--- config.mk ---
export PLATFORM = ihp-sg13g2
export DESIGN_NAME = axi_region_remap
export DESIGN_NICKNAME = d
export VERILOG_FILES = /design/src/rtl/axi_remap_pkg.sv /design/src/rtl/axi_skid_slice.sv /design/src/rtl/axi_region_remap.sv
export SDC_FILE = /design/constraint.sdc
export NUM_CORES = 1
export LEC_CHECK = 0
export BUFFER_PORTS_ARGS = -buffer_cell sg13g2_buf_2
export CAP_MARGIN = 0
export CORE_AREA = 24 24 219 300
export DETAILED_ROUTE_END_ITERATION = 8
export DIE_AREA = 0 0 243 324
export PLACE_DENSITY = 0.68
export SYNTH_ARGS = -nofsm -noshare
export SYNTH_HDL_FRONTEND = slang
export SYNTH_HIERARCHICAL = 1
export SYNTH_SLANG_ARGS = --single-unit
--- constraint.sdc ---
create_clock -name clk -period 1.6 [get_ports clk]
set_clock_uncertainty 0.05 [all_clocks]
set_input_delay 0.24 -clock clk [delete_from_list [all_inputs] [get_ports clk]]
set_output_delay 0.24 -clock clk [all_outputs]
set_load 0.05 [all_outputs]
--- src/rtl/axi_remap_pkg.sv ---
// rtl/axi_remap_pkg.sv - shared constants, AR/AW sideband layout and region lookup helper
package axi_remap_pkg;

  localparam int REGION_BITS_DEF = 4;
  localparam int MAX_REGIONS     = 8;
  localparam int MAX_RB          = 16;

  // Sideband layout, LSB upward: qos, prot, cache, lock, burst, size, len, id
  localparam int META_QOS_W    = 4;
  localparam int META_QOS_OFF  = 0;
  localparam int META_PROT_W   = 3;
  localparam int META_PROT_OFF = META_QOS_OFF + META_QOS_W;
  localparam int META_CACHE_W  = 4;
  localparam int META_CACHE_OFF = META_PROT_OFF + META_PROT_W;
  localparam int META_LOCK_W   = 1;
  localparam int META_LOCK_OFF = META_CACHE_OFF + META_CACHE_W;
  localparam int META_BURST_W  = 2;
  localparam int META_BURST_OFF = META_LOCK_OFF + META_LOCK_W;
  localparam int META_SIZE_W   = 3;
  localparam int META_SIZE_OFF = META_BURST_OFF + META_BURST_W;
  localparam int META_LEN_W    = 8;
  localparam int META_LEN_OFF  = META_SIZE_OFF + META_SIZE_W;
  localparam int META_ID_W     = 6;
  localparam int META_ID_OFF   = META_LEN_OFF + META_LEN_W;
  localparam int META_W_DEF    = META_ID_OFF + META_ID_W;

  typedef struct packed {
    logic              hit;
    logic [MAX_RB-1:0] hi;
  } remap_res_t;

  // Walk from the top index down so the lowest matching entry is the last writer.
  function automatic remap_res_t remap_hi(
    input logic [MAX_RB-1:0]             hi,
    input logic [MAX_REGIONS*MAX_RB-1:0] match_tab,
    input logic [MAX_REGIONS*MAX_RB-1:0] remap_tab,
    input logic [MAX_REGIONS-1:0]        en,
    input logic [MAX_RB-1:0]             dflt
  );
    remap_res_t res;
    res.hit = 1'b0;
    res.hi  = dflt;
    for (int i = MAX_REGIONS - 1; i >= 0; i--) begin
      if (en[i] && (match_tab[i*MAX_RB +: MAX_RB] == hi)) begin
        res.hit = 1'b1;
        res.hi  = remap_tab[i*MAX_RB +: MAX_RB];
      end
    end
    return res;
  endfunction

endpackage

--- src/rtl/axi_skid_slice.sv ---
// rtl/axi_skid_slice.sv - two-entry full-throughput register slice (main + skid)
module axi_skid_slice #(
  parameter int WIDTH = 63
) (
  input  logic             i_clk,
  input  logic             i_reset,
  input  logic             i_s_valid,
  output logic             o_s_ready,
  input  logic [WIDTH-1:0] i_s_data,
  output logic             o_m_valid,
  input  logic             i_m_ready,
  output logic [WIDTH-1:0] o_m_data
);

  logic             r_main_valid;
  logic             r_skid_valid;
  logic [WIDTH-1:0] r_main_data;
  logic [WIDTH-1:0] r_skid_data;
  logic             w_s_hs;

  // Ready is held low through reset so nothing is accepted while state clears.
  assign o_s_ready = !r_skid_valid && !i_reset;
  assign w_s_hs    = i_s_valid && o_s_ready;
  assign o_m_valid = r_main_valid;
  assign o_m_data  = r_main_data;

  always_ff @(posedge i_clk) begin
    if (i_reset) begin
      r_main_valid <= 1'b0;
      r_skid_valid <= 1'b0;
    end else if (r_skid_valid) begin
      if (i_m_ready) begin
        r_main_data  <= r_skid_data;
        r_skid_valid <= 1'b0;
      end
    end else if (!r_main_valid || i_m_ready) begin
      r_main_valid <= w_s_hs;
      if (w_s_hs) begin
        r_main_data <= i_s_data;
      end
    end else if (w_s_hs) begin
      r_skid_valid <= 1'b1;
      r_skid_data  <= i_s_data;
    end
  end

endmodule

--- src/rtl/axi_region_remap.sv ---
// rtl/axi_region_remap.sv - AR/AW region remap with register slices and miss counters
// Optional runtime-writable region table: AXI_REMAP_RUNTIME_CFG_EN.
module axi_region_remap
  import axi_remap_pkg::*;
#(
  parameter int ADDR_W      = 32,
  parameter int META_W      = META_W_DEF,
  parameter int REGION_BITS = REGION_BITS_DEF,
  parameter int N_REGIONS   = 1,
  parameter logic [N_REGIONS*REGION_BITS-1:0] MATCH_TABLE = 4'd2,
  parameter logic [N_REGIONS*REGION_BITS-1:0] REMAP_TABLE = 4'd4,
  parameter logic [REGION_BITS-1:0]           DEFAULT_HI  = 4'd1,
  parameter int CNT_W       = 16
) (
  input  logic              clk,
  input  logic              reset,
  input  logic              s_ar_valid,
  output logic              s_ar_ready,
  input  logic [ADDR_W-1:0] s_ar_addr,
  input  logic [META_W-1:0] s_ar_meta,
  output logic              m_ar_valid,
  input  logic              m_ar_ready,
  output logic [ADDR_W-1:0] m_ar_addr,
  output logic [META_W-1:0] m_ar_meta,
  input  logic              s_aw_valid,
  output logic              s_aw_ready,
  input  logic [ADDR_W-1:0] s_aw_addr,
  input  logic [META_W-1:0] s_aw_meta,
  output logic              m_aw_valid,
  input  logic              m_aw_ready,
  output logic [ADDR_W-1:0] m_aw_addr,
  output logic [META_W-1:0] m_aw_meta,
`ifdef AXI_REMAP_RUNTIME_CFG_EN
  input  logic                   cfg_we,
  input  logic [2:0]             cfg_idx,
  input  logic [REGION_BITS-1:0] cfg_match,
  input  logic [REGION_BITS-1:0] cfg_remap,
  input  logic                   cfg_en,
`endif
  output logic [CNT_W-1:0]  miss_cnt_ar,
  output logic [CNT_W-1:0]  miss_cnt_aw
);

  localparam int DW = ADDR_W + META_W;
  localparam int LW = ADDR_W - REGION_BITS;

  logic [MAX_REGIONS*MAX_RB-1:0] w_match_tab;
  logic [MAX_REGIONS*MAX_RB-1:0] w_remap_tab;
  logic [MAX_REGIONS-1:0]        w_en;

`ifdef AXI_REMAP_RUNTIME_CFG_EN
  logic [REGION_BITS-1:0] r_match [N_REGIONS];
  logic [REGION_BITS-1:0] r_remap [N_REGIONS];
  logic [N_REGIONS-1:0]   r_en;

  // Table updates land at the clock edge, so a same-cycle handshake sees the old entry.
  always_ff @(posedge clk) begin
    if (reset) begin
      for (int i = 0; i < N_REGIONS; i++) begin
        r_match[i] <= MATCH_TABLE[i*REGION_BITS +: REGION_BITS];
        r_remap[i] <= REMAP_TABLE[i*REGION_BITS +: REGION_BITS];
        r_en[i]    <= 1'b1;
      end
    end else if (cfg_we) begin
      for (int i = 0; i < N_REGIONS; i++) begin
        if (cfg_idx == 3'(i)) begin
          r_match[i] <= cfg_match;
          r_remap[i] <= cfg_remap;
          r_en[i]    <= cfg_en;
        end
      end
    end
  end

  always_comb begin
    w_match_tab = '0;
    w_remap_tab = '0;
    w_en        = '0;
    for (int i = 0; i < N_REGIONS; i++) begin
      w_match_tab[i*MAX_RB +: MAX_RB] = MAX_RB'(r_match[i]);
      w_remap_tab[i*MAX_RB +: MAX_RB] = MAX_RB'(r_remap[i]);
      w_en[i]                         = r_en[i];
    end
  end
`else
  always_comb begin
    w_match_tab = '0;
    w_remap_tab = '0;
    w_en        = '0;
    for (int i = 0; i < N_REGIONS; i++) begin
      w_match_tab[i*MAX_RB +: MAX_RB] = MAX_RB'(MATCH_TABLE[i*REGION_BITS +: REGION_BITS]);
      w_remap_tab[i*MAX_RB +: MAX_RB] = MAX_RB'(REMAP_TABLE[i*REGION_BITS +: REGION_BITS]);
      w_en[i]                         = 1'b1;
    end
  end
`endif

  remap_res_t        w_ar_res;
  remap_res_t        w_aw_res;
  logic [ADDR_W-1:0] w_ar_addr;
  logic [ADDR_W-1:0] w_aw_addr;

  assign w_ar_res = remap_hi(MAX_RB'(s_ar_addr[ADDR_W-1 -: REGION_BITS]),
                             w_match_tab, w_remap_tab, w_en, MAX_RB'(DEFAULT_HI));
  assign w_aw_res = remap_hi(MAX_RB'(s_aw_addr[ADDR_W-1 -: REGION_BITS]),
                             w_match_tab, w_remap_tab, w_en, MAX_RB'(DEFAULT_HI));

  // Only the low REGION_BITS of the padded lookup result survive the truncation.
  assign w_ar_addr = ADDR_W'({w_ar_res.hi, s_ar_addr[LW-1:0]});
  assign w_aw_addr = ADDR_W'({w_aw_res.hi, s_aw_addr[LW-1:0]});

  axi_skid_slice #(.WIDTH(DW)) u_ar_slice (
    .i_clk     (clk),
    .i_reset   (reset),
    .i_s_valid (s_ar_valid),
    .o_s_ready (s_ar_ready),
    .i_s_data  ({w_ar_addr, s_ar_meta}),
    .o_m_valid (m_ar_valid),
    .i_m_ready (m_ar_ready),
    .o_m_data  ({m_ar_addr, m_ar_meta})
  );

  axi_skid_slice #(.WIDTH(DW)) u_aw_slice (
    .i_clk     (clk),
    .i_reset   (reset),
    .i_s_valid (s_aw_valid),
    .o_s_ready (s_aw_ready),
    .i_s_data  ({w_aw_addr, s_aw_meta}),
    .o_m_valid (m_aw_valid),
    .i_m_ready (m_aw_ready),
    .o_m_data  ({m_aw_addr, m_aw_meta})
  );

  logic [CNT_W-1:0] r_miss_ar;
  logic [CNT_W-1:0] r_miss_aw;

  always_ff @(posedge clk) begin
    if (reset) begin
      r_miss_ar <= '0;
      r_miss_aw <= '0;
    end else begin
      if (s_ar_valid && s_ar_ready && !w_ar_res.hit && (r_miss_ar != '1)) begin
        r_miss_ar <= r_miss_ar + CNT_W'(1);
      end
      if (s_aw_valid && s_aw_ready && !w_aw_res.hit && (r_miss_aw != '1)) begin
        r_miss_aw <= r_miss_aw + CNT_W'(1);
      end
    end
  end

  assign miss_cnt_ar = r_miss_ar;
  assign miss_cnt_aw = r_miss_aw;

endmodule

--- ihp-sg13g2_excerpts/config.mk ---
# Excerpt of ihp-sg13g2/config.mk
# The design's config.mk overrides what is set with ?=.
export DONT_USE_CELLS += \
sg13g2_lgcp_1 \
sg13g2_sighold \
sg13g2_slgcp_1 \
sg13g2_dfrbp_2
export MIN_ROUTING_LAYER    ?= Metal2
export MAX_ROUTING_LAYER    ?= Metal5
--- ihp-sg13g2_excerpts/tech.lef ---
# Excerpt of ihp-sg13g2/lef/sg13g2_tech.lef
LAYER Metal2
  TYPE ROUTING ;
  DIRECTION VERTICAL ;
  PITCH 0.48 ;
  WIDTH 0.20 ;
END Metal2
LAYER Metal3
  TYPE ROUTING ;
  DIRECTION HORIZONTAL ;
  PITCH 0.42 ;
  WIDTH 0.20 ;
END Metal3
LAYER Metal4
  TYPE ROUTING ;
  DIRECTION VERTICAL ;
  PITCH 0.48 ;
  WIDTH 0.20 ;
END Metal4
LAYER Metal5
  TYPE ROUTING ;
  DIRECTION HORIZONTAL ;
  PITCH 0.42 ;
  WIDTH 0.20 ;
END Metal5
# Excerpt of ihp-sg13g2/lef/sg13g2_stdcell.lef
SITE CoreSite
  CLASS CORE ;
  SIZE 0.48 BY 3.78 ;
END CoreSite
--- ihp-sg13g2_excerpts/setRC.tcl ---
# Excerpt of ihp-sg13g2/setRC.tcl
# kohm/um and pF/um, for estimates until the routed wires are extracted.
set_layer_rc -layer Metal2 -resistance 2.53519E-03 -capacitance 1.69121E-04
set_layer_rc -layer Metal3 -resistance 1.54329E-03 -capacitance 1.82832E-04
set_layer_rc -layer Metal4 -resistance 6.31424E-04 -capacitance 1.66454E-04
set_layer_rc -layer Metal5 -resistance 6.84051E-04 -capacitance 8.57431E-05
set_wire_rc -signal -resistance 2.07259E-03 -capacitance 1.73072E-04
set_wire_rc -clock -resistance 2.48603E-03 -capacitance 1.44812E-04
--- ihp-sg13g2_excerpts/cells.lib ---
/* Parts of the Liberty data used for synthesis and timing (excerpt, values as in the source).
   Cells: for some kinds of gate, the type with the most instances after synthesis of run 1. Some
   cells of the worst setup path after layout of run 1 are included. Delay tables are given for some
   arcs of that path, cut to the rows and columns near its slews and loads. Of an arc's conditions,
   only those that set its delay on the path are kept. Further tables are examples, with their first
   few index points only. Other cells, attributes and tables are omitted. */
/* ihp-sg13g2/lib/sg13g2_stdcell_typ_1p20V_25C.lib */
library (sg13g2_stdcell_typ_1p20V_25C) {
  delay_model : table_lookup;
  capacitive_load_unit (1,pf);
  leakage_power_unit : "1pW";
  time_unit : "1ns";
  voltage_unit : "1V";
  nom_temperature : 25;
  nom_voltage : 1.2;
  operating_conditions (sg13g2_stdcell_typ_1p20V_25C) {
    process : 1;
    temperature : 25;
    voltage : 1.2;
  }
  power_lut_template (POWER_7x7ds1) {
    variable_1 : input_transition_time;
    variable_2 : total_output_net_capacitance;
  }
  lu_table_template (TIMING_DELAY_7x7ds1) {
    variable_1 : input_net_transition;
    variable_2 : total_output_net_capacitance;
  }
  power_lut_template (passive_POWER_7x1ds1) {
    variable_1 : input_transition_time;
  }
  cell (sg13g2_and2_1) {
    area : 9.072;
    pin (X) {
      direction : "output";
      function : "(A*B)";
      max_capacitance : 0.3;
      timing () {
        related_pin : "B";
        timing_sense : positive_unate;
        timing_type : combinational;
        cell_rise (TIMING_DELAY_7x7ds1) {
          index_1 ("0.0186, 0.0966");
          index_2 ("0.001, 0.0234");
          values ( \
            "0.0708644, 0.139707", \
            "0.101782, 0.171414" \
          );
        }
      }
    }
    pin (A) {
      direction : "input";
      capacitance : 0.00254256;
    }
    pin (B) {
      direction : "input";
      capacitance : 0.00253612;
    }
  }
  cell (sg13g2_buf_1) {
    area : 7.2576;
    pin (X) {
      direction : "output";
      function : "A";
      max_capacitance : 0.3;
      timing () {
        related_pin : "A";
        timing_sense : positive_unate;
        timing_type : combinational;
        cell_fall (TIMING_DELAY_7x7ds1) {
          index_1 ("0.174, 0.3294");
          index_2 ("0.001, 0.0234");
          values ( \
            "0.105421, 0.163464", \
            "0.132725, 0.194589" \
          );
        }
      }
    }
    pin (A) {
      direction : "input";
      capacitance : 0.00226339;
    }
  }
  cell (sg13g2_dfrbpq_1) {
    area : 48.9888;
    cell_leakage_power : 510.516;
    pin (Q) {
      direction : "output";
      function : "IQ";
      max_capacitance : 0.3;
    }
    pin (CLK) {
      direction : "input";
      capacitance : 0.00276968;
      internal_power () {
        rise_power (passive_POWER_7x1ds1) {
          index_1 ("0.0186, 0.0966, 0.174");
          values ( \
            "0.0110468, 0.0106605, 0.0106869" \
          );
        }
      }
    }
    pin (D) {
      direction : "input";
      capacitance : 0.00141962;
    }
    pin (RESET_B) {
      direction : "input";
      capacitance : 0.00508666;
    }
    ff (IQ,IQN) {
      clear : "RESET_B'";
      clocked_on : "CLK";
      next_state : "D";
    }
  }
  cell (sg13g2_mux2_1) {
    area : 18.144;
    cell_leakage_power : 246.339;
    pin (X) {
      direction : "output";
      function : "(!S*A0)+(S*A1)";
      max_capacitance : 0.3;
      internal_power () {
        related_pin : "S";
        rise_power (POWER_7x7ds1) {
          index_1 ("0.0186, 0.0966, 0.174");
          index_2 ("0.001, 0.0234");
          values ( \
            "0.00907677, 0.00945737", \
            "0.00898543, 0.00934673", \
            "0.00895423, 0.00924473" \
          );
        }
      }
    }
    pin (A0) {
      direction : "input";
      capacitance : 0.00278055;
    }
    pin (A1) {
      direction : "input";
      capacitance : 0.00288461;
    }
    pin (S) {
      direction : "input";
      capacitance : 0.00505031;
    }
  }
  cell (sg13g2_nor2_1) {
    area : 7.2576;
    cell_leakage_power : 82.9235;
    pin (Y) {
      direction : "output";
      function : "!(A+B)";
      max_capacitance : 0.3;
    }
    pin (A) {
      direction : "input";
      capacitance : 0.00304068;
    }
    pin (B) {
      direction : "input";
      capacitance : 0.00291906;
    }
  }
  cell (sg13g2_o21ai_1) {
    area : 9.072;
    pin (Y) {
      direction : "output";
      function : "!((A1+A2)*B1)";
      max_capacitance : 0.3;
      timing () {
        related_pin : "B1";
        timing_sense : negative_unate;
        timing_type : combinational;
        when : "(!A1 * A2)";
        cell_fall (TIMING_DELAY_7x7ds1) {
          index_1 ("0.0186, 0.0966");
          index_2 ("0.001, 0.0234, 0.039");
          values ( \
            "0.0305325, 0.125421, 0.189685", \
            "0.0513187, 0.164905, 0.230136" \
          );
        }
      }
    }
    pin (A1) {
      direction : "input";
      capacitance : 0.00337155;
    }
    pin (A2) {
      direction : "input";
      capacitance : 0.0033406;
    }
    pin (B1) {
      direction : "input";
      capacitance : 0.00320963;
    }
  }
  cell (sg13g2_or2_1) {
    area : 9.072;
    pin (X) {
      direction : "output";
      function : "(A+B)";
      max_capacitance : 0.3;
      timing () {
        related_pin : "A";
        timing_sense : positive_unate;
        timing_type : combinational;
        cell_fall (TIMING_DELAY_7x7ds1) {
          index_1 ("0.0186, 0.0966");
          index_2 ("0.001, 0.0234");
          values ( \
            "0.0927283, 0.157376", \
            "0.122088, 0.187558" \
          );
        }
      }
    }
    pin (A) {
      direction : "input";
      capacitance : 0.00246875;
    }
    pin (B) {
      direction : "input";
      capacitance : 0.00229712;
    }
  }
  cell (sg13g2_xnor2_1) {
    area : 14.5152;
    pin (Y) {
      direction : "output";
      function : "!(A^B)";
      max_capacitance : 0.3;
      timing () {
        related_pin : "B";
        timing_sense : positive_unate;
        timing_type : combinational;
        when : "A";
        cell_rise (TIMING_DELAY_7x7ds1) {
          index_1 ("0.174, 0.3294, 0.6408");
          index_2 ("0.001, 0.0234");
          values ( \
            "0.121679, 0.190904", \
            "0.151833, 0.223555", \
            "0.193827, 0.272249" \
          );
        }
      }
    }
    pin (A) {
      direction : "input";
      capacitance : 0.00562179;
    }
    pin (B) {
      direction : "input";
      capacitance : 0.00508831;
    }
  }
}
Word-level counts from Yosys, hierarchy flattened
Index checks and enable logic that the tools add are counted.
Storage, ports and cells
  output and inout bits: 162
  bits of input ports: 132
  register bits after elaboration: 288
Operators by class
  add/sub/neg operators: 2
  eq/ne operators: 6
  reduce and logical (&&, ||, !) cells: 27
  bitwise gates (word level): 5
  muxes and demuxes: 18
Operators with widths (number)
  $mux W63: 8
  $mux W17: 2
  $add A16 B1 Y16 const B: 2
  $ne A16 B16 Y1 const B: 2
  $reduce_and A4 Y1: 4
  $eq A2 B4 Y1 const A: 2
  $logic_and A1 B1 Y1: 8
  $mux W1: 8
  $reduce_bool A2 Y1: 4
  $logic_not A1 Y1: 7
  $not A1 Y1: 5
  $ne A2 B2 Y1 const B: 2
  $reduce_and A2 Y1: 2
  $logic_or A1 B1 Y1: 2

Depth between registers and ports, before layout
Gate-level depths: netlist of run 1.
  word-level depth: 6
  mapped depth: 9
  mapped depth without buffers: 7

Modules after synthesis
The synthesis of run 1 kept the hierarchy.
Modules (own cells, without submodules)
  axi_skid_slice: cells an instance 355, instances 2, area an instance 10233.2 um2
  axi_region_remap: cells an instance 197, instances 1, area an instance 3151.6 um2

Least setup slack after synthesis of run 1
OpenSTA, ideal clock, no wires.
  kind: reg-to-reg
  start point: register u_aw_slice.r_skid_valid
  end point: register r_miss_aw[11], in the netlist miss_cnt_aw[11]
  setup slack: 57 ps
  setup time: 122 ps
  arrival: 1371 ps
  data required time: 1428 ps
  cell stages (with the launch flop): 10
  clock period less this slack: 1543 ps
  cell sequence: dfrbpq_1 buf_4 or2_1 inv_1 nand2_1 a21o_1 buf_1 or4_1 nor3_2 mux2_1
Between the ends
  word-level cells in the longest chain between the ends: 5
RTL lines
  start: declaration: line axi_skid_slice.sv:16  | logic r_skid_valid;
  start signal: assignment: line axi_skid_slice.sv:30  | r_skid_valid <= 1'b0;
  start signal: assignment: line axi_skid_slice.sv:34  | r_skid_valid <= 1'b0;
  start signal: assignment: line axi_skid_slice.sv:42  | r_skid_valid <= 1'b1;
  $logic_not A1 Y1: line axi_skid_slice.sv:22  | assign o_s_ready = !r_skid_valid && !i_reset;
  $logic_and A1 B1 Y1: line axi_skid_slice.sv:22
  named net s_aw_ready: line axi_region_remap.sv:26  | output logic s_aw_ready,
  $logic_and A1 B1 Y1 (3 in a row): line axi_region_remap.sv:145  | if (s_aw_valid && s_aw_ready && !w_aw_res.hit && (r_miss_aw != '1)) begin
  end signal: assignment: line axi_region_remap.sv:146  | r_miss_aw <= r_miss_aw + CNT_W'(1);
  end: declaration: line axi_region_remap.sv:135  | logic [CNT_W-1:0] r_miss_aw;
The timed path passes the listed nets, and every way through them passes these cells.
A chain may end at the register's enable or synchronous reset.

Worst setup path in the final report of run 1
  start point: register u_ar_slice.r_skid_valid
  end point: register r_miss_ar[7], in the netlist miss_cnt_ar[7]
Between the ends
  word-level cells in the longest chain between the ends: 5
RTL lines
  start: declaration: line axi_skid_slice.sv:16
  start signal: assignment: line axi_skid_slice.sv:30
  start signal: assignment: line axi_skid_slice.sv:34
  start signal: assignment: line axi_skid_slice.sv:42
  $logic_not A1 Y1: line axi_skid_slice.sv:22
  $logic_and A1 B1 Y1: line axi_skid_slice.sv:22
  $logic_and A1 B1 Y1 (3 in a row): line axi_region_remap.sv:142  | if (s_ar_valid && s_ar_ready && !w_ar_res.hit && (r_miss_ar != '1)) begin
  end signal: assignment: line axi_region_remap.sv:143  | r_miss_ar <= r_miss_ar + CNT_W'(1);
  end: declaration: line axi_region_remap.sv:134  | logic [CNT_W-1:0] r_miss_ar;
No other way between the ends.

Use of the excerpt's cells after synthesis of run 1
Instances and area
  mux2_1: number 381, total area 6912.9 um2
  dfrbpq_1: number 288, total area 14108.8 um2
  nor2_1: number 33, total area 239.5 um2
  xnor2_1: number 13, total area 188.7 um2
  buf_1: number 8, total area 58.1 um2
  o21ai_1: number 7, total area 63.5 um2
  and2_1: number 5, total area 45.4 um2
  or2_1: number 5, total area 45.4 um2
  other types (25): number 167, total area 1955.8 um2
  all cells: number 907, total area 23618.0 um2

Cell delays on the worst setup path of the routed design of run 1
Extracted parasitics: loads include the wires, and delays are computed at the effective capacitance, not at the whole load.
Start of the path
  kind: reg-to-reg
  launch clock arrival: 0.3053 ns
Arcs
  dfrbpq_1: pins CLK -> Q, edge in and out rise -> fall, wire delay to the input 0.0000 ns, input slew 0.0256 ns, fanout 7, output load 0.0256 pF, cell delay 0.2173 ns
  or2_1: pins A -> X, edge in and out fall -> fall, wire delay to the input 0.0003 ns, input slew 0.0843 ns, fanout 3, output load 0.0129 pF, cell delay 0.1522 ns
  inv_1: pins A -> Y, edge in and out fall -> rise, wire delay to the input 0.0001 ns, input slew 0.0563 ns, fanout 2, output load 0.0098 pF, cell delay 0.0595 ns
  and2_1: pins B -> X, edge in and out rise -> rise, wire delay to the input 0.0001 ns, input slew 0.0527 ns, fanout 1, output load 0.0048 pF, cell delay 0.0960 ns
  o21ai_1: pins B1 -> Y, edge in and out rise -> fall, wire delay to the input 0.0000 ns, input slew 0.0331 ns, fanout 6, output load 0.0319 pF, cell delay 0.1676 ns
  buf_1: pins A -> X, edge in and out fall -> fall, wire delay to the input 0.0007 ns, input slew 0.1975 ns, fanout 4, output load 0.0181 pF, cell delay 0.1542 ns
  nor4_1: pins A -> Y, edge in and out fall -> rise, wire delay to the input 0.0001 ns, input slew 0.0675 ns, fanout 1, output load 0.0075 pF, cell delay 0.2096 ns
  xnor2_1: pins B -> Y, edge in and out rise -> rise, wire delay to the input 0.0001 ns, input slew 0.1971 ns, fanout 1, output load 0.0035 pF, cell delay 0.1340 ns
  nor2_1: pins B -> Y, edge in and out rise -> fall, wire delay to the input 0.0000 ns, input slew 0.0876 ns, fanout 1, output load 0.0017 pF, cell delay 0.0431 ns
At the end point
  arrival: 1.5403 ns
  data required time: 1.7367 ns
  setup slack: 0.1964 ns

==> flow_summary.ini, run 1 <==
[synth]
synth_most_common_cell = mux2_1
yosys-top-cells-area = dfrbpq_1, mux2_1, buf_8
synth_common_cells = mux2_1, dfrbpq_1, nor2_1, buf_8, inv_1
yosysWarnings = 5
synthSimpleGateAreaFrac_pct = 4.940
yosysTopAreaCellShare_pct = 59.74
synth_seq_cells = 288
syn_area_sq_um = 23620
yosysSeqAreaShare_pct = 59.74
synth_area_leader_cell = dfrbpq_1
synth-xor-area-share_pct = 0.9219
synthCells = 907
synth.area.mux_share_pct = 29.27
synth_compound_area_share_pct = 0.9984
ys.flop_type = dfrbpq_1
synth_comb_area_leader = multiplexers
synth_cell_type_count = 33
syn_avg_cell_area_sq_um = 26.04

[detailed_routing]
vias = 8131
viasPerCell = 5.159
drc = 0
wl_per_cell_microns = 28.56
finalWirelength_mm = 45.01
drtIter0Drc = 298
firstDrtPassIters = 4
antenna_left = 0

[clocking]
clkLatencyLatePin_ns = 0.31
cts_resized = 0
cts_buffers = 45
htree_levels = 3
postCtsSetupRepairBufs = 0
cts-hold-fix-buffers = 0
cts_tree = done
cts_sinks = 288
clk_pin_slew_ns = 0.03
cts-root-buf = buf_8
clk_path_buf_depth = 3

[global_routing]
grt_util_metal3_pct = 12.60
grtUsagemetal2_pct = 17.58
grtUsageTotal_pct = 7.455
use_metal4_pct = 0.06460
antenna_found_initial = 0
grt-busiest-layer = Metal2
grt_pass1_wl_mm = 67.26
grt_pass1_vias = 9143
grt_start_max_net_pins = 9
grt.overflow.total = 0

[pwr]
swShare_pct = 19.90
ir_drop_mv = 21.86
power_frac_clock_pct = 29.4
p_int_uw = 16660
power.density_nw_per_um2 = 684.4
pwr-share-comb_pct = 13.5
power_frac_seq_pct = 57.1
p_switching_uw = 4139
power.leakage_uw = 1.635

[setup_path]
crit_type = reg -> reg
crit_path_max_fanout = 7
endpoint_kind = flop
crit_required_ns = 1.74
crit_arrival_ns = 1.54
rrSetupSlack_ns = 0.20
startpoint_type = flop

[floorplanning]
n_tap_cell = 0
start_util_pct = 44.53
dieHeight_microns = 324
coreArea_sq_um = 53040
dieWidth_microns = 243
rows = 72
num_io_pins = 294
dieArea_sq_um = 78730

[place]
io_buffer_count = 293
place_hpwl_mm = 36.53
pre_cts_ws_ns = 0.1276
place_congestion = 0.5585

[sta]
max_clock_freq_ghz = 0.7124
tightestPinTransition_ns = 0.3355
timing.final.ws_setup_ns = 0.1964
drv_fanout = 0
rsz0062_at_grt = false
slew_headroom_pct = 86.62
hold_violations = 0
post-route-period-util_pct = 87.73
finalSetupTns_ns = 0
min_period_ns = 1.404
finalSetupViolations = 0
finalMaxSlewViolations = 0

[cells_and_area]
antenna_cells = 0
layout.nets = 1706
drive_gt1_share_pct = 23.67
area_growth_pct = 28.72

[status]
status = complete, no violations

[run]
cap_violations = 0

[worst_hold_path]
hold_class = in -> reg
[logic make-up after synthesis]
kind of cell | count (synthesis)
AND/OR/NAND/NOR | 125
flip-flops | 288
other | 4
multiplexers | 381
AO/OA/AOI/OAI | 24
buffers and inverters | 70
XOR/XNOR | 15
[layout make-up]
class | instances | area [sq um]
Clock buffer | 49 | 2027
Fill cell | 2675 | 22640
Inverter | 20 | 108.9
Multi-Input combinational cell | 545 | 8533
Sequential cell | 288 | 14110
Tie cell | 296 | 2148
Timing Repair Buffer | 378 | 3475
[power by group through the flow]
stage                     sequential [uW]  combinational, uW  clock (uW)
after detailed placement            12000               2830           0
after floorplan                     12800               1080           0
final                               11900               2810        6110
after global placement              11900               2800           0
after global routing                12000               3010        6470
after CTS                           11900               2850        6210
[through the flow]
step                      power (uW)  instances  hold WS (ns)  utilization [%]  cell area [sq um]
after floorplan                13850       1199        0.2428                -              25740
after global placement         14730       1527        0.2552            53.50              28370
after detailed placement       14800       1527        0.2568            53.50              28370
after CTS                      20960       1576       0.03780            57.32              30400
after global routing           21480       1576       0.02754            57.32              30400
final                          20810       1576       0.07770            57.32              30400
[critical path: stages (launching register included)]
cell and delay [ns]:
dfrbpq_1 0.22, or2_1 0.15, inv_1 0.06, and2_1 0.10
o21ai_1 0.17, buf_1 0.15, nor4_1 0.21, xnor2_1 0.13
nor2_1 0.04
[flip-flops by register name, indices dropped and copies added (netlist names)]
name,count
u_ar_slice/o_m_valid,1
u_aw_slice/r_skid_data,63
miss_cnt_ar,16
u_ar_slice/r_skid_data,63
u_aw_slice/o_m_data,63
u_ar_slice/r_skid_valid,1
u_ar_slice/o_m_data,63
u_aw_slice/r_skid_valid,1
u_aw_slice/o_m_valid,1
miss_cnt_aw,16
[cells in the final DEF (no fill, tap or decap), drive strengths merged, types with 3 or more instances in the layout]
cell type,count
nand2b,5
tielo,8
and2,5
tiehi,288
mux2,381
nand4,8
and4,6
nor3,20
nor2,33
or2,5
nor2b,7
nand2,13
buf,427
o21ai,7
dfrbpq,288
xnor2,13
inv,20
nand3,5
nor4,10
a21oi,12
nand3b,3
[layer usage]
layer	routed length [microns]	share of wire, %
Metal2	23600	52
Metal3	20980	47
Metal5	0	0
Metal4	430	0.96
[worst paths after layout]
kind / end / depth (start not counted) / start
max: miss_cnt_ar[7] / 8 / u_ar_slice/r_skid_valid
min: u_ar_slice/r_skid_data[56] / 2 / s_ar_addr[25]
max reg2reg: miss_cnt_ar[7] / 8 / u_ar_slice/r_skid_valid
min reg2reg: u_aw_slice/o_m_data[2] / 1 / u_aw_slice/o_m_data[2]
(Power assumes the default switching activity.)
==> inputs of run 2 (changes only) <==
ABC_AREA = 1   (was unset)
CORE_AREA = 22 22 228 313   (was 24 24 219 300)
DIE_AREA = 0 0 250 335   (was 0 0 243 324)
PLACE_DENSITY = 0.67   (was 0.68)
SKIP_LAST_GASP = 1   (was unset)
==> run 2 against run 1 <==
  * The flow now finishes with violations (setup timing)
  * Die area rose by 6.4%
  * Non-clock buffer count rose by 143
  * Critical path depth rose by 4
  * Critical path type unchanged
==> flow_summary.ini, run 2 <==
[cells_and_area]
final_common_cell = nand2_1
antenna_cells = 0
final_cell_mix = nand2_1, buf_2, tiehi
area_growth_pct = 27.55
stdcell_area_sq_um = 33630
layout.nets = 2523
fin_cells = 2393
drive_gt1_share_pct = 24.95
post-route-util_pct = 56.86

[synth]
syn_area_sq_um = 26370
synth_seq_cells = 288
synth_comb_area_leader = simple AND/OR/NAND/NOR gates
syn_avg_cell_area_sq_um = 16.02
synth_area_leader_cell = dfrbpq_1
synth-xor-area-share_pct = 1.211
synth.area.mux_share_pct = 0
ys.flop_type = dfrbpq_1
yosysSeqAreaShare_pct = 53.51
synthCells = 1646
synth_most_common_cell = nand2_1
synth_cell_type_count = 27
synth_compound_area_share_pct = 9.578
synth_common_cells = nand2_1, dfrbpq_1, o21ai_1, nand3_1, inv_1
yosysTopAreaCellShare_pct = 53.51
synthSimpleGateAreaFrac_pct = 25.53
yosysWarnings = 5
yosys-top-cells-area = dfrbpq_1, nand2_1, o21ai_1

[detailed_routing]
viasPerCell = 5.021
antenna_left = 0
firstDrtPassIters = 5
finalWirelength_mm = 54.07
vias = 12016
wl_per_cell_microns = 22.60
drc = 0
drtIter0Drc = 540

[clocking]
clkLatencyLatePin_ns = 0.27
clk_pin_slew_ns = 0.02
cts_buffers = 45
cts_tree = done
clk_path_buf_depth = 3
cts-root-buf = buf_16
cts_sinks = 288
htree_levels = 3

[pwr]
ir_drop_mv = 17.18
power.density_nw_per_um2 = 652.7
power.leakage_uw = 1.789
total_power_uw = 21950

[setup_path]
startpoint_type = flop
crit_arrival_ns = 1.72
endpoint_kind = flop
crit_path_max_fanout = 3
path_common_cell = nor3_2
cp_slowest_cell = dfrbpq_2
max_stage_delay_ns = 0.18
crit_type = reg -> reg
path_cells = nand2_2, nor3_2, nand4_1, nor3_2, nand4_1, nor3_2, nand3_1, buf_1, nand2_2, buf_2, nand2_1, a21oi_1
crit_required_ns = 1.69

[global_routing]
grt_start_max_net_pins = 9
grtUsageTotal_pct = 8.407
grt_pass1_wl_mm = 82.53
antenna_found_initial = 0
grt.overflow.total = 0
grt_pass1_vias = 12348

[sta]
post-route-period-util_pct = 102.2
finalSetupViolations = 9
tightestPinTransition_ns = 0.2556
finalMaxSlewViolations = 0
rsz0062_at_grt = true
min_period_ns = 1.635
hold_violations = 0
max_clock_freq_ghz = 0.6116
timing.final.ws_setup_ns = -0.03515
drv_fanout = 0
slew_headroom_pct = 89.81

[floorplanning]
dieWidth_microns = 250
dieHeight_microns = 335
rows = 76
start_util_pct = 44.57
num_io_pins = 294
dieArea_sq_um = 83750
coreArea_sq_um = 59160
n_tap_cell = 0

[run]
cap_violations = 0

[place]
placed_area_sq_um = 30990
dp.cells = 2316
place_congestion = 0.5581
io_buffer_count = 293
place_hpwl_mm = 43.92
pre_cts_ws_ns = -0.1357

[status]
violations = setup timing
status = finished with violations

[worst_hold_path]
hold_class = in -> reg
[run 2: through the flow]
stage | setup TNS [ns] | hold slack (ns)
floorplan | -5.005 | 0.2173
global placement | 0 | 0.2245
detailed placement | -1.161 | 0.2269
CTS | -0.02124 | 0.05862
global route | -2.874 | 0.08098
finish | -0.1219 | 0.1202
[run 2: final timing paths]
| path | start | end | slack (ns) | cells past startpoint |
|---|---|---|---|---|
| setup / recovery | miss_cnt_aw[1] | miss_cnt_aw[12] | -0.04 | 12 |
| hold / removal | s_ar_meta[18] | u_ar_slice/r_skid_data[18] | 0.12 | 3 |
| setup reg to reg | miss_cnt_aw[1] | miss_cnt_aw[12] | -0.04 | 12 |
| hold reg to reg | u_aw_slice/o_m_data[0] | u_aw_slice/o_m_data[0] | 0.23 | 2 |
[run 2: cells by family (layout without fill, tap and decap cells)]
| kind of cell | after synthesis | count (layout) |
|---|---|---|
| compound gates | 278 | 278 |
| xor+xnor | 22 | 22 |
| buf+inv | 270 | 729 |
| flops | 288 | 288 |
| other cells | 4 | 292 |
| simple gates | 784 | 784 |
[run 2: repair_timing]
action | 4_1_cts | 5_1_grt
setup endpoints to repair | 11 | 28
pin swaps | 4 | 9
resized for setup | 5 | 24
setup buffers | 13 | 15
hold buffers | 0 | 0
[run 2: area by class of cell]
type,count,area [sq um]
multi-input cells,1084,9624
clock buffers,49,2223
flip-flops and latches,288,14120
repair buffers,521,4636
inverters,159,909.0
fillers,3292,25520
tie cells,292,2119
[run 2: layer usage]
| metal | vias to the layer above | share of wire (%) | global-route usage [%] | wire (microns) |
|---|---|---|---|---|
| Metal1 | 6667 | - | - | - |
| Metal2 | 5194 | 56 | 21.55 | 30090 |
| Metal3 | 155 | 43 | 12.91 | 23040 |
| Metal4 | 0 | 1.8 | 0.05196 | 947 |
| Metal5 | - | 0 | 0 | 0 |
[run 2: worst max-delay path: cells and delay by family, from the launching register on]
kind | cells | cell delay, ns
buffers and inverters | 2 | 0.23
AOI/OAI and AO/OA | 1 | 0.07
DFF | 1 | 0.18
and+or+nand+nor | 9 | 0.97
[run 2: power breakdown]
| part | internal [uW] | switching (uW) |
|---|---|---|
| Sequential | 11600 | 525 |
| Clock | 4450 | 2180 |
| Combinational | 1050 | 2190 |
| Total | 17100 | 4890 |
==> inputs of run 3 (changes only) <==
MAX_ROUTING_LAYER = Metal4   (was unset)
==> run 3 against run 2 <==
  * Largest cell class unchanged
  * Sequential share of layout area is the same
  * The flow still finishes with violations (setup timing)
  * Clock power is essentially flat
  * Register-to-register slack is essentially flat
  * Highest routed layer unchanged
  * Critical path type unchanged
==> flow_summary.ini, run 3 (same netlist as run 2, synthesis figures left out) <==
[status]
status = finished with violations
violations = setup timing

[detailed_routing]
drc = 0
drtIter0Drc = 495
wl_per_cell_microns = 22.62
firstDrtPassIters = 5
viasPerCell = 5.000
antenna_left = 0
vias = 11964
finalWirelength_mm = 54.14

[sta]
post-route-period-util_pct = 102.7
rsz0062_at_grt = true
timing.final.ws_setup_ns = -0.04285
max_clock_freq_ghz = 0.6087
hold_violations = 0
finalMaxSlewViolations = 0
tightestPinTransition_ns = 0.2493
min_period_ns = 1.643
whs_ns = 0.1205
finalSetupViolations = 12
slew_headroom_pct = 90.06
drv_fanout = 0

[cells_and_area]
final_cell_mix = nand2_1, buf_2, tiehi
layout.nets = 2523
final_common_cell = nand2_1
antenna_cells = 0
stdcell_area_sq_um = 33630
area_growth_pct = 27.55
n_fill_cell = 3292
drive_gt1_share_pct = 24.95

[pwr]
ir_drop_mv = 17.22
power.density_nw_per_um2 = 652.8
total_power_uw = 21960
power.leakage_uw = 1.789

[setup_path]
r2r_cells = 12
reg2reg_from = miss_cnt_aw[1]
crit_type = reg -> reg
crit_arrival_ns = 1.73
crit_required_ns = 1.69
endpoint_kind = flop
rrSetupSlack_ns = -0.04
cp_slowest_cell = dfrbpq_2
critPathLaunch = miss_cnt_aw[1]
path_cells = nand2_2, nor3_2, nand4_1, nor3_2, nand4_1, nor3_2, nand3_1, buf_1, nand2_2, buf_2, nand2_1, a21oi_1
startpoint_type = flop
critical_path.endpoint = miss_cnt_aw[12]
worstReg2RegEnd = miss_cnt_aw[12]
crit_path_max_fanout = 3
path_common_cell = nor3_2
max_stage_delay_ns = 0.18

[clocking]
htree_levels = 3
clk_pin_slew_ns = 0.02
cts_sinks = 288
cts-root-buf = buf_16
cts-hold-fix-buffers = 0
clk_path_buf_depth = 3
cts_tree = done
cts_buffers = 45
clkLatencyLatePin_ns = 0.27

[place]
placed_area_sq_um = 30990
io_buffer_count = 293
place_hpwl_mm = 43.92
place_congestion = 0.6978

[floorplanning]
num_io_pins = 294
dieHeight_microns = 335
dieWidth_microns = 250
n_tap_cell = 0
rows = 76
coreArea_sq_um = 59160
start_util_pct = 44.57
dieArea_sq_um = 83750

[worst_hold_path]
hold_class = in -> reg

[global_routing]
grtUsageTotal_pct = 11.62
antenna_found_initial = 0
grt_pass1_vias = 12425
grt_pass1_wl_mm = 82.79
grt.overflow.total = 0
grt_start_max_net_pins = 9

[run]
cap_violations = 0
[run 3: cell counts in the layout (fill, tap and decap cells not counted)]
Identical to the previous run, type by type.
[run 3: power breakdown]
group          switching, uW  total [uW]  internal (uW)
clock                   2180        6630           4450
combinational           2190        3240           1050
sequential               525       12100          11600
[run 3: area by class of cell]
| cell class | count | area (sq um) | area share (%) |
|---|---|---|---|
| timing repair buffer | 521 | 4636 | 13.78 |
| tie | 292 | 2119 | 6.301 |
| sequential | 288 | 14120 | 41.99 |
| multi-input combinational | 1084 | 9624 | 28.61 |
| clock buffer | 49 | 2223 | 6.608 |
| inverter | 159 | 909.0 | 2.703 |
[run 3: worst min path at each step]
stage / from / endpoint / slack, ns / cells after the start
after global placement: u_aw_slice/o_m_data[42] / u_aw_slice/o_m_data[42] / 0.22 / 2
after floorplan: u_ar_slice/r_skid_data[0] / u_ar_slice/r_skid_data[0] / 0.22 / 2
final: s_ar_meta[18] / u_ar_slice/r_skid_data[18] / 0.12 / 3
after CTS: s_aw_meta[7] / u_aw_slice/r_skid_data[7] / 0.06 / 3
after global routing: s_ar_addr[20] / u_ar_slice/r_skid_data[51] / 0.08 / 3
after detailed placement: u_aw_slice/o_m_data[42] / u_aw_slice/o_m_data[42] / 0.23 / 2
[run 3: repair_timing]
| item | 4_1_cts | 5_1_grt |
|---|---|---|
| setup buffers | 13 | 15 |
| endpoints found under the setup margin | 11 | 28 |
| pin swaps | 4 | 9 |
| gates resized for setup | 5 | 24 |
[run 3: stage by stage]
step | worst slack (ns) | setup TNS, ns | cells | util [%]
3_5_place_dp | -0.1357 | -1.161 | 2316 | 52.39
4_1_cts | -0.007419 | -0.02124 | 2378 | 56.39
5_1_grt | -0.1689 | -2.864 | 2393 | 56.86
6_report | -0.04285 | -0.1753 | 2393 | 56.86
3_3_place_gp | 0.004951 | 0 | 2316 | 52.39
2_1_floorplan | -0.1889 | -5.005 | 1934 | -
[run 3: layer usage]
layer   GRT usage, %  wire length (microns)
Metal4       0.05196                    744
Metal5             -                      0
Metal2         21.50                  30350
Metal3         12.95                  23050
[run 3: worst max-delay path, delay by kind of cell, from the launching register on]
kind / cells / cell delay, ns
compound gates: 1 / 0.07
flops: 1 / 0.18
buf+inv: 2 / 0.22
simple gates: 9 / 0.98
